`src/rtl/demux1to2_32_buf.sv`:
```
// -----------------------------------------------------------------------------
// demux1to2_32_buf
//
// Routes 32-bit words from a single valid/ready source to one of two
// destination ports. Each destination owns an independent 2-entry FIFO, and
// each port keeps a 16-bit count of the words accepted for it.
//
// Ports
//   clk              rising-edge clock for all state
//   rst              asynchronous, active-high reset
//   i_data  [31:0]   word offered by the upstream source
//   i_sel            destination select: 1 -> port A, 0 -> port B
//   i_valid          upstream word valid
//   i_ready          selected FIFO has room (0 while rst is high)
//   a_data  [31:0]   head word of FIFO A (registered)
//   a_valid          FIFO A non-empty
//   a_ready          downstream A consumes the head word
//   b_data/b_valid/b_ready   same as above, for port B
//   a_cnt/b_cnt [15:0]       words accepted per port, wrapping modulo 2^16
// -----------------------------------------------------------------------------

// Two-entry in-order FIFO. The head word comes straight from storage, so
// nothing combinational links the write data to the read data.
module demux1to2_32_buf_fifo (
  input  logic        clk,
  input  logic        rst,
  input  logic        push,
  input  logic [31:0] wdata,
  input  logic        ready,
  output logic [31:0] rdata,
  output logic        valid,
  output logic        full
);

  typedef enum logic [1:0] {
    EMPTY = 2'd0,
    ONE   = 2'd1,
    FULL  = 2'd2
  } occ_t;

  occ_t        occ_q;
  occ_t        occ_d;
  logic [31:0] mem [2];
  logic        rd_ptr;
  logic        wr_ptr;
  logic        pop;

  assign valid = (occ_q != EMPTY);
  assign full  = (occ_q == FULL);
  assign pop   = valid && ready;
  assign rdata = mem[rd_ptr];

  // NOTE: always_ff blocks use non-blocking assignments only, so every
  // register samples the pre-edge value of every other register.
  always_ff @(posedge clk or posedge rst) begin
    if (rst) occ_q <= EMPTY;
    else     occ_q <= occ_d;
  end

  // Push with pop (or neither) leaves occupancy unchanged. The parent never
  // pushes into FULL, and pop implies non-EMPTY.
  always_comb begin
    // NOTE: assigning a default before the case keeps every path driven, so
    // no latch is inferred when new cases are added later.
    occ_d = occ_q;
    case ({push, pop})
      2'b10:   occ_d = (occ_q == EMPTY) ? ONE : FULL;
      2'b01:   occ_d = (occ_q == FULL)  ? ONE : EMPTY;
      default: occ_d = occ_q;
    endcase
  end

  // When both happen at occupancy ONE, the write lands in the slot that the
  // read pointer advances to, so the new word becomes the head.
  // NOTE: the storage is reset because the head word is a visible output that
  // must read as zero during and right after reset; with only two entries
  // this costs nothing that matters.
  always_ff @(posedge clk or posedge rst) begin
    if (rst) begin
      mem[0] <= 32'h0;
      mem[1] <= 32'h0;
      rd_ptr <= 1'b0;
      wr_ptr <= 1'b0;
    end else begin
      if (push) begin
        mem[wr_ptr] <= wdata;
        wr_ptr      <= ~wr_ptr;
      end
      if (pop) rd_ptr <= ~rd_ptr;
    end
  end

endmodule

module demux1to2_32_buf (
  input  logic        clk,
  input  logic        rst,
  input  logic [31:0] i_data,
  input  logic        i_sel,
  input  logic        i_valid,
  output logic        i_ready,
  output logic [31:0] a_data,
  output logic        a_valid,
  input  logic        a_ready,
  output logic [31:0] b_data,
  output logic        b_valid,
  input  logic        b_ready,
  output logic [15:0] a_cnt,
  output logic [15:0] b_cnt
);

  logic full_a;
  logic full_b;
  logic push_a;
  logic push_b;

  // Room is judged on registered occupancy only: a FULL FIFO refuses a word
  // even in the cycle it pops, which keeps i_ready free of any path from the
  // downstream ready inputs.
  assign i_ready = !rst && (i_sel ? !full_a : !full_b);
  assign push_a  = i_valid && i_ready &&  i_sel;
  assign push_b  = i_valid && i_ready && !i_sel;

  demux1to2_32_buf_fifo u_fifo_a (
    .clk   (clk),
    .rst   (rst),
    .push  (push_a),
    .wdata (i_data),
    .ready (a_ready),
    .rdata (a_data),
    .valid (a_valid),
    .full  (full_a)
  );

  demux1to2_32_buf_fifo u_fifo_b (
    .clk   (clk),
    .rst   (rst),
    .push  (push_b),
    .wdata (i_data),
    .ready (b_ready),
    .rdata (b_data),
    .valid (b_valid),
    .full  (full_b)
  );

  // Accepted-word counters wrap naturally at 16 bits.
  always_ff @(posedge clk or posedge rst) begin
    if (rst) begin
      a_cnt <= 16'h0;
      b_cnt <= 16'h0;
    end else begin
      if (push_a) a_cnt <= a_cnt + 16'd1;
      if (push_b) b_cnt <= b_cnt + 16'd1;
    end
  end

endmodule

```
`config.mk`:
```
export PLATFORM = asap7
export DESIGN_NAME = demux1to2_32_buf
export DESIGN_NICKNAME = d
export VERILOG_FILES = /design/src/rtl/demux1to2_32_buf.sv
export SDC_FILE = /design/constraint.sdc
export NUM_CORES = 1
export LEC_CHECK = 0
export BUFFER_PORTS_ARGS = -buffer_cell BUFx2_ASAP7_75t_R
export CORE_ASPECT_RATIO = 0.75
export CORE_UTILIZATION = 58
export CORNER = BC
export CTS_CLUSTER_SIZE = 10
export DETAILED_ROUTE_END_ITERATION = 8
export GPL_TIMING_DRIVEN = 0
export PLACE_DENSITY = 0.92
export SYNTH_ARGS = -nofsm -noshare
export SYNTH_HDL_FRONTEND = slang
export SYNTH_HIERARCHICAL = 1
export SYNTH_MINIMUM_KEEP_SIZE = 0
export SYNTH_SLANG_ARGS = --single-unit
```
`constraint.sdc`:
```
# times in ps, capacitances in fF
create_clock -name clk -period 320 [get_ports clk]
set_input_delay 0 -clock clk [delete_from_list [all_inputs] [get_ports clk]]
set_output_delay 0 -clock clk [all_outputs]
set_load 1 [all_outputs]
```
Yosys cells after proc, flatten, opt, wreduce, memory -nomap -nowiden
Index checks and enable logic that the tools add are counted.
W data, S select, Z words.
{ "totals": {"reg_bits": 168, "in_bits": 38, "output_inout_bits": 99, "wordCells": 71} }
{ "classes": {"addsub": 2, "magnitude_cmp": 6, "eq_ne": 6, "n_mux": 19, "bitwise": 8, "n_reduce_logical": 18} }
{ "ops": {"columns": ["operator", "count"], "rows": [
  ["$mux W32", 8],
  ["$bwmux W64", 2],
  ["$demux W32 S1", 2],
  ["$add A16 B1 Y16 const B", 2],
  ["$eq A2 B2 Y1 const B", 4],
  ["$ge A2 B2 Y1 const B", 4],
  ["$logic_and A1 B1 Y1", 8],
  ["$not A1 Y2", 4],
  ["$pmux W2 S2", 2],
  ["$reduce_bool A2 Y1", 4],
  ["$eq A2 B1 Y1 const B", 2],
  ["$logic_not A1 Y1", 4],
  ["$logic_not A2 Y1", 2],
  ["$lt A2 B1 Y1 const B", 2],
  ["$mux W2", 2],
  ["$not A1 Y1", 4],
  ["$mux W1", 3]
]} }

Longest topological paths before layout
Gate-level depths: netlist (run 1).
{ "logic_depth": {"depth_word": 8, "mapped_depth": 9} }

Modules after synthesis
The synthesis (run 1) kept the hierarchy.
{ "modules_own_cells": {"columns": ["module", "n_inst", "cells_per_inst", "area_per_inst_um2", "seq_area_each_um2"], "rows": [
  ["demux1to2_32_buf_fifo", 2, 333, 49.193, 25.777],
  ["demux1to2_32_buf", 1, 155, 23.838, 12.131]
]} }

Least setup slack after synthesis (run 1)
Ideal clock, no wire load.
{ "synth_timing": {"kind": "flip-flop to flip-flop", "startpoint": "reg u_fifo_b.occ_q[0]", "endpoint": "reg u_fifo_b/mem[0] (netlist name)", "arrival_ps": 221.4, "t_required_ps": 305.4, "setup_slack_ps": 84.0, "path_stages_with_launch": 10, "path_buffers": 1, "synth_period_minus_slack_ps": 236.0, "cell_sequence": "DFFASRHQNx1 INVx1 NOR2x1 OR2x2 OR3x1 INVx1 INVx2 NOR2x1 BUFx3 OA21x2"} }
{ "synth_between": {"elab_chain_len": 6} }
{ "synth_lines": {"columns": ["item", "line_no", "source"], "rows": [
  ["from (decl)", "41", "occ_t occ_q;"],
  ["from (signal assigned)", "56", "if (rst) occ_q <= EMPTY;"],
  ["from (signal assigned)", "57", "else occ_q <= occ_d;"],
  ["$eq A2 B2 Y1", "49", "assign full = (occ_q == FULL);"],
  ["net full_b", "113", "logic full_b;"],
  ["$logic_not A1 Y1", "120", "assign i_ready = !rst && (i_sel ? !full_a : !full_b);"],
  ["$mux W1", "120", null],
  ["$logic_and A1 B1 Y1", "120", null],
  ["$logic_and A1 B1 Y1 (2 in series)", "122", "assign push_b = i_valid && i_ready && !i_sel;"],
  ["net push_b", "115", "logic push_b;"],
  ["to (signal, indexed assignment)", "86", "mem[wr_ptr] <= wdata;"],
  ["to (decl)", "43", "logic [31:0] mem [2];"]
]} }
The timed path passes the listed nets, and every way through them passes these cells.
A chain may end at the register's enable or synchronous reset.

Worst setup path after layout (run 1)
{ "layout_timing": {"startpoint": "reg u_fifo_b.occ_q[0]", "endpoint": "reg u_fifo_b/mem[54] (netlist name)"} }
The elaborated chain is that of the path after synthesis.

==> impl_results.md, run 1 <==
* Min-delay worst type: input port to flip-flop
* Final wirelength at 3190 microns
* Proportion of synthesized chip area in sequential cells at 0.521
* GRT overflow at 0
* Top-Level Pins at 137
* Area after DPL at 143 sq um
* Design area at 161 sq um
* Port buffer count at 136
* Slew Viols, Final at 0
* RePlAce Congestion at 0.588
* Core area at 207 sq um
* Area leader, netlist: DFFASRHQNx1
* Cell with the most instances after synthesis: OA21x2
* Root buffer cell: BUFx4
* Reg2Reg Depth at 10
* Max Fclk at 3.51 GHz
* Worst-skew pair later-pin latency at 64 ps
* Total Neg Setup Slack at 0 ps
* Tcrit/Tclk final at 0.891
* ANT cells at 0
* Maximum vdd drop at 0.0129 V
* Slew Limit Headroom at 0.321
* Mapped Avg Cell Area at 0.149 sq um
* Crit path capture: u_fifo_b/mem[54]
* Fin util at 0.779
* CTS H-tree lvls at 4
* Overall power at 4.25 mW
* Number of global-route vias before repair at 9290
* Remaining DRCs at 0
* Hold Path Depth at 6
* Tightest Pin Transition at 217 ps
* Maxcap violations at 0
* WHS at 2.91 ps
* Storage cell area at 63.7 sq um
* Post-synth top flop: DFFASRHQNx1
* Clock-pin slew on the worst setup and hold paths at 13 ps
* Area Overhead vs Synth at 32.1%
* CP Data Arrival Time at 334 ps
* Layout Cells excl Fill at 1427
* Setup slack, reg-to-reg at 35 ps
* Layout fillers at 815
* Ys async rst share at 1.00
* CTS tree: built
* CP Launch Point: u_fifo_b/occ_q[0]
* Clock sinks at 168
* Final HPWL from detailed placement at 1960 microns
* Reg2Reg Capture Point: u_fifo_b/mem[54]
* Commonest cells post-synth: OA21x2 (198), DFFASRHQNx1 (168), NAND2x1 (130)
* Critical Path Fanout Max at 10
* Final hold viol count at 0
* Cts hold-fix bufs at 179
* RSZ-0062 raised after global routing: false
* Total GRT Usage at 0.142
* Top cells by area, synth: DFFASRHQNx1 (52%), OA21x2 (17%), NAND2x1 (9.3%)
* Share of layout cells above drive strength 1 at 0.481
* Netlist cell types at 25
* Pre-CTS setup slack at 33.3 ps
* Worst Setup Start Kind: flip-flop
* Pwr dens at 26300 nW/um^2
* Flops & latches, synth at 168
* Setup CP Type: flip-flop to flip-flop
* Vias at 10200
* Avg WL per Cell at 2.24 microns
* # nets final at 1360
* Status: complete, no violations
* Final setup violating endpoints at 0
* Area of the multi-input gates at 49.1 sq um
* Postcts setup bufs at 0
* Number of core rows at 46
* Mapped cell area at 122 sq um
* Chip Width at 18.8 microns
* Via density at 7.14
* Largest net degree at the start of global routing at 42
* Die Y at 14.6 microns
* Clk_skew at 3.63 ps
* Top-area cell type share of the netlist area at 0.521
* Num CTS Buffers at 17
* Critical Path RT at 368 ps
* Routed Antenna Nets at 0
* Yosys warns at 34
* Initial Util at 0.590
* Placed cell count at 1216
* R2R Path Start: u_fifo_b/occ_q[0]
* CP endpoint kind: flip-flop
* First-pass GRT wire length at 4840 microns
* Lkg Pwr at 84.8 nW
* Gate Count Post-Synth at 821
* Max Root-Sink Buffers at 2
* First DRT Iteration DRCs at 304
* Post-CTS sizing at 0
* Drt pass-1 iters at 4
* Setup ws final at 34.9 ps
* Die ar. at 273 sq um
* Fin crit period at 285 ps
## worst min-delay path by stage
stage | from | end | slack [ps]
global route | i_data[26] | u_fifo_a/mem[58] | 0.3
floorplan | a_ready | u_fifo_a/occ_q[1] | -6
detailed placement | b_ready | u_fifo_b/occ_q[1] | 12
CTS | i_data[22] | u_fifo_a/mem[54] | 0.4
finish | i_data[30] | u_fifo_b/mem[62] | 3
global placement | b_ready | u_fifo_b/occ_q[1] | 11
## layout by cell type, fill, tap and decap left out, drive strengths merged
master	synthesis	routed
CKINVDC	0	4
BUF	49	384
OR2	6	6
XNOR2	29	29
OA211	2	2
OR3	76	76
OAI21	6	6
OR4	14	14
AOI21	2	2
TIEHI	3	168
NOR2	7	7
NAND2	132	132
OA21	198	198
DFFASRHQN	168	168
AND4	1	1
OAI22	2	2
OR5	8	8
INV	109	119
AO21	1	1
AND2	8	8
## layout make-up
class,count,area share
inverters,109,0.0299
tie cells,168,0.0455
multi-input cells,492,0.304
well taps,92,0.0166
clock inverters,14,0.0136
clock buffers,18,0.0213
repair buffers,317,0.146
plain buffers,49,0.0278
flip-flops and latches,168,0.395
## report_power, final
group          leakage [nW]  switching, mW  internal (mW)
sequential             20.3          0.246           1.31
combinational          60.2          0.891           1.12
clock                  4.33          0.348          0.331
total                  84.8           1.48           2.76
## routing by layer
metal | track usage | routed length [microns]
M6 | 0 | 0
M2 | 0.320 | 901
M4 | 0.0464 | 577
M5 | 0.0376 | 116
M7 | 0 | 0
M3 | 0.294 | 1600
## worst max-delay path: stages, from the launching register on
cell         delay [ps]
DFFASRHQNx1          53
INVx1                16
NOR2x1               10
OR2x2                22
OR3x1                36
INVx1                30
NAND2x2              28
BUFx6f               26
NAND2x1              11
OA21x2               17
BUFx2                12
## flip-flops by register name, indices dropped and copies added, names as in the netlist, 2 cells and up
name	cells
u_fifo_a/mem	64
u_fifo_b/mem	64
a_cnt	16
b_cnt	16
u_fifo_a/occ_q	2
u_fifo_b/occ_q	2
## logic make-up (layout without fill, tap and decap cells)
family          after synthesis  after routing  synth area share
compound gates              211            211             0.178
xor+xnor                     29             29            0.0388
buf+inv                     158            507            0.0760
flops                       168            168             0.521
other cells                   3            168           0.00107
simple gates                252            252             0.185
Note: power is estimated with default switching activity, not from simulation.
==> run 2: changes to the inputs <==
--- a/config.mk
+++ b/config.mk
@@ -13,6 +13,7 @@
 export DETAILED_ROUTE_END_ITERATION = 8
 export GPL_TIMING_DRIVEN = 0
 export PLACE_DENSITY = 0.92
+export REMOVE_ABC_BUFFERS = 1
 export SYNTH_ARGS = -nofsm -noshare
 export SYNTH_HDL_FRONTEND = slang
 export SYNTH_HIERARCHICAL = 1
==> run 2 against run 1 <==
Compared with the run above: critical path type unchanged; design area fell by 2.3%; register-to-register slack got worse by 20 ps; clock power rose by 1%; largest cell class unchanged.
==> impl_results.md, run 2 (synthesis results as in run 1) <==
* Largest net degree at the start of global routing at 43
* Final setup violating endpoints at 0
* Hold Path Depth at 6
* Slew Limit Headroom at 0.348
* First-pass GRT wire length at 4360 microns
* Overall power at 4.14 mW
* Final hold viol count at 0
* Maximum vdd drop at 0.0145 V
* GRT overflow at 0
* CTS H-tree lvls at 4
* Clk_skew at 4.01 ps
* Final wirelength at 2800 microns
* Most common cell after layout, fill and taps aside: BUFx2
* Remaining DRCs at 0
* Design area at 158 sq um
* Reg2Reg Depth at 8
* Avg WL per Cell at 2.04 microns
* Maxcap violations at 0
* Clock sinks at 168
* Vias at 9465
* CTS tree: built
* Port buffer count at 136
* Top-Level Pins at 137
* Fin util at 0.761
* Core area at 207 sq um
* CP endpoint kind: flip-flop
* Number of core rows at 46
* CP Data Arrival Time at 353 ps
* Die ar. at 273 sq um
* Num CTS Buffers at 17
* Total Neg Setup Slack at 0 ps
* Most frequent cells in the layout: BUFx2 (295), OA21x2 (198), DFFASRHQNx1 (168), TIEHIx1 (168), NAND2x1 (130)
* Routed Antenna Nets at 0
* Placed cell count at 1173
* First DRT Iteration DRCs at 173
* Initial Util at 0.590
* RSZ-0062 raised after global routing: false
* Layout fillers at 875
* Layout Cells excl Fill at 1369
* Total GRT Usage at 0.125
* Setup ws final at 15.4 ps
* Critical Path Fanout Max at 35
* Lkg Pwr at 80.6 nW
* ANT cells at 0
* Status: complete, no violations
* Fin crit period at 305 ps
* Final HPWL from detailed placement at 1590 microns
* Pwr dens at 26300 nW/um^2
* Slew Viols, Final at 0
* Via density at 6.91
* Worst-skew pair later-pin latency at 63 ps
* Chip Width at 18.8 microns
* Root buffer cell: BUFx4
* # nets final at 1302
* Number of global-route vias before repair at 8751
* Critical Path RT at 368 ps
* Clock-pin slew on the worst setup and hold paths at 16 ps
* RePlAce Congestion at 0.580
* Max Fclk at 3.28 GHz
* Share of layout cells above drive strength 1 at 0.460
* Tightest Pin Transition at 209 ps
* WHS at 1.13 ps
* Setup CP Type: flip-flop to flip-flop
* Min-delay worst type: input port to flip-flop
* Area after DPL at 140 sq um
* Pre-CTS setup slack at -72.0 ps
* Area Overhead vs Synth at 29.0%
* Regs by FF count: u_fifo_a/mem x64, u_fifo_b/mem x64
* Die Y at 14.6 microns
* Drt pass-1 iters at 3
* Worst Setup Start Kind: flip-flop
* Max Root-Sink Buffers at 2
* Tcrit/Tclk final at 0.952
run 2: routing by layer:
layer  vias to the layer above  wire length (microns)  GRT usage
M6                           0                      0          0
M5                           2                     72     0.0310
M2                        5137                    905      0.288
M4                          96                    395     0.0299
M3                         861                   1430      0.263
M1                        3369                      -          -
M7                           -                      0          0
run 2: path summary, 6_finish.rpt:
path	start	endpoint	slack, ps
max in group asynchronous	rst	u_fifo_b/mem[26]	241
hold / removal	i_data[5]	u_fifo_b/mem[37]	1
setup / recovery	u_fifo_b/occ_q[0]	u_fifo_b/mem[3]	15
hold reg to reg	a_cnt[7]	a_cnt[7]	46
min in group asynchronous	rst	u_fifo_a/mem[47]	5
setup reg to reg	u_fifo_b/occ_q[0]	u_fifo_b/mem[3]	15
run 2: critical path: stages, from the launching register on:
cell         delay, ps
DFFASRHQNx1         54
INVx1               16
NOR2x1               9
OR2x2               21
OR3x1               37
INVx2               26
INVx4               28
NOR2x2              55
OA21x2              30
run 2: repair_timing:
action,in CTS,in global routing
cloned,2,1
gates resized for setup,8,1
setup endpoints to repair,128,82
setup buffers,0,2
hold endpoints to repair,207,6
pin swaps,2,0
hold buffers,155,4
run 2: cell type report:
class	instances	area (sq um)	area share
Clock inverter	14	1.98	0.0126
Inverter	109	4.88	0.0310
Timing Repair Buffer	305	23.9	0.151
Tap cell	92	2.68	0.0170
Tie cell	168	7.35	0.0466
Sequential cell	168	63.7	0.404
Multi-Input combinational cell	495	49.7	0.315
Clock buffer	18	3.60	0.0228
run 2: power by group:
| group | switching [mW] | leakage (nW) | internal, mW |
|---|---|---|---|
| combinational | 0.754 | 55.8 | 1.06 |
| sequential | 0.320 | 20.3 | 1.31 |
| clock | 0.342 | 4.49 | 0.347 |
==> run 3: changes to the inputs <==
--- a/config.mk
+++ b/config.mk
@@ -5,14 +5,16 @@
 export SDC_FILE = /design/constraint.sdc
 export NUM_CORES = 1
 export LEC_CHECK = 0
+export ABC_AREA = 1
 export BUFFER_PORTS_ARGS = -buffer_cell BUFx2_ASAP7_75t_R
 export CORE_ASPECT_RATIO = 0.75
-export CORE_UTILIZATION = 58
+export CORE_MARGIN = 1
+export CORE_UTILIZATION = 59
 export CORNER = BC
 export CTS_CLUSTER_SIZE = 10
 export DETAILED_ROUTE_END_ITERATION = 8
 export GPL_TIMING_DRIVEN = 0
-export PLACE_DENSITY = 0.92
+export PLACE_DENSITY = 0.93
 export REMOVE_ABC_BUFFERS = 1
 export SYNTH_ARGS = -nofsm -noshare
 export SYNTH_HDL_FRONTEND = slang
==> run 3 against run 2 <==
Compared with the run above: sequential share of layout area decreased by 2.2 points; critical endpoint is now u_fifo_a/mem[29]; flip-flop and latch count is the same; sequential power rose by 6%; global-route usage shrank 0.63 points; via count rose by 1.5%; largest cell class unchanged; final cell count up 8.5%; register-to-register slack worse by 13 ps.
==> impl_results.md, run 3 <==
* Gate Count Post-Synth at 911
* Total GRT Usage at 0.119
* Netlist cell types at 30
* Hold path endpoint: u_fifo_a/occ_q[1]
* CTS tree: built
* Reg2Reg Capture Point: u_fifo_a/mem[29]
* Area after DPL at 148 sq um
* Design area at 167 sq um
* Top-area cell type share of the netlist area at 0.483
* Max Root-Sink Buffers at 2
* Worst Setup Start Kind: flip-flop
* Mapped cell area at 132 sq um
* Slew Limit Headroom at 0.348
* First-pass GRT wire length at 4460 microns
* Hold Startpoint: a_ready
* Proportion of synthesized chip area in sequential cells at 0.483
* Root buffer cell: BUFx4
* Layout Cells excl Fill at 1485
* Maxcap violations at 0
* Largest net degree at the start of global routing at 65
* Clk_skew at 5.77 ps
* Initial Util at 0.603
* Final setup violating endpoints at 0
* R2R Path Start: u_fifo_a/occ_q[0]
* Total Neg Setup Slack at 0 ps
* Drt pass-1 iters at 4
* Critical Path Fanout Max at 64
* RSZ-0062 raised after global routing: true
* Overall power at 4.61 mW
* Final wirelength at 2730 microns
* Area of the multi-input gates at 56.8 sq um
* Reg2Reg Depth at 9
* Post-synth top flop: DFFASRHQNx1
* Min-delay worst type: input port to flip-flop
* Setup CP Type: flip-flop to flip-flop
* Tightest Pin Transition at 209 ps
* Postcts setup bufs at 0
* Remaining DRCs at 0
* Status: complete, no violations
* Area Overhead vs Synth at 26.6%
* Critical Path RT at 367 ps
* Yosys warns at 34
* Hold Path Depth at 7
* Chip Width at 19.3 microns
* Via density at 6.47
* ANT cells at 0
* Routed Antenna Nets at 0
* First DRT Iteration DRCs at 243
* Tcrit/Tclk final at 0.992
* CP endpoint kind: flip-flop
* WHS at 2.88 ps
* Maximum vdd drop at 0.00860 V
* Top cells by area, synth: DFFASRHQNx1 (48%), NOR2x1 (11%), AO21x1 (8.6%)
* M3 Use GR at 0.257
* Die Y at 14.9 microns
* Share of layout cells above drive strength 1 at 0.346
* Worst-skew pair later-pin latency at 64 ps
* Flops & latches, synth at 168
* # nets final at 1417
* GR Layer Usage M2 at 0.264
* GRT overflow at 0
* RePlAce Congestion at 0.556
* Num CTS Buffers at 17
* Core area at 219 sq um
* Final HPWL from detailed placement at 1630 microns
* Max Fclk at 3.15 GHz
* CTS H-tree lvls at 4
* Grt M4 use at 0.0301
* Ys async rst share at 1.00
* Top-Level Pins at 137
* Clock sinks at 168
* Area leader, netlist: DFFASRHQNx1
* CP Data Arrival Time at 364 ps
* Placed cell count at 1268
* Final hold viol count at 0
* Pwr dens at 27600 nW/um^2
* Layout fillers at 873
* Avg WL per Cell at 1.84 microns
* Setup slack, reg-to-reg at 2 ps
* Most frequent cells in the layout: BUFx2 (322), NOR2x1 (168), DFFASRHQNx1 (168), TIEHIx1 (168), AO21x1 (130)
* Clock-pin slew on the worst setup and hold paths at 15 ps
* Most common cell after layout, fill and taps aside: BUFx2
* Port buffer count at 136
* Most crowded layer after global routing: M2
* Die ar. at 288 sq um
* Commonest cells post-synth: DFFASRHQNx1 (168), NOR2x1 (168), AO21x1 (130)
* Number of global-route vias before repair at 9156
* Slew Viols, Final at 0
* Mapped Avg Cell Area at 0.145 sq um
* Fin crit period at 318 ps
* Lkg Pwr at 81.2 nW
* Number of core rows at 47
* Regs by FF count: u_fifo_a/mem x64, u_fifo_b/mem x64
* Storage cell area at 63.7 sq um
* Vias at 9605
[run 3: repair_timing]
action / CTS / global route
endpoints found under the setup margin: 64 / 11
gates resized for setup: 2 / 2
cloned: 0 / 0
hold buffers: 185 / 1
endpoints found under the hold margin: 214 / 1
[run 3: cell families after synthesis]
| logic type | synth area share |
|---|---|
| simple gates | 0.229 |
| other cells | 0.000996 |
| flops | 0.483 |
| compound gates | 0.168 |
| buf+inv | 0.0858 |
| xor+xnor | 0.0330 |
[run 3: how the worst max path moves through the flow]
stage | start | endpoint | slack [ps] | cells past startpoint
after global placement | u_fifo_a/occ_q[0] | u_fifo_a/mem[38] | -15 | 8
final | u_fifo_a/occ_q[0] | u_fifo_a/mem[29] | 2 | 9
after global routing | u_fifo_a/occ_q[0] | u_fifo_b/mem[52] | -1 | 9
after detailed placement | u_fifo_b/occ_q[0] | u_fifo_a/mem[51] | -16 | 8
after CTS | u_fifo_b/occ_q[0] | u_fifo_a/mem[55] | 19 | 9
after floorplan | u_fifo_a/occ_q[0] | u_fifo_a/mem[32] | 23 | 8
[run 3: worst max-delay path: stages (launching register included)]
cell	delay [ps]
DFFASRHQNx1	56
INVx1	22
NOR2x1	13
AOI21x1	20
NAND3x2	14
NOR2x2	43
INVx4	15
OR2x6	37
NAND2x1	24
OA21x2	18
[run 3: layer usage]
metal / routed length, microns / share of wire
M2: 902 / 0.33
M3: 1450 / 0.53
M4: 305 / 0.11
M5: 73 / 0.027
M6: 0 / 0
M7: 0 / 0
[run 3: stage by stage]
stage | util | setup slack (ps)
2_1_floorplan | - | 23.3
3_3_place_gp | 0.666 | -14.8
3_5_place_dp | 0.676 | -16.5
4_1_cts | 0.763 | 18.9
5_1_grt | 0.763 | -1.15
6_report | 0.763 | 2.45
[run 3: layout make-up]
class                   count  area share
well taps                  94      0.0164
multi-input cells         578       0.340
tie cells                 168      0.0440
repair buffers            330       0.154
clock inverters            14      0.0118
clock buffers              17      0.0202
inverters                 116      0.0315
flip-flops and latches    168       0.382
[run 3: report_power, final]
part           internal, mW  leakage (nW)  switching, mW  total [mW]
clock network         0.328          4.34          0.345       0.673
logic                  1.23          56.9          0.976        2.20
registers              1.34          19.9          0.391        1.73
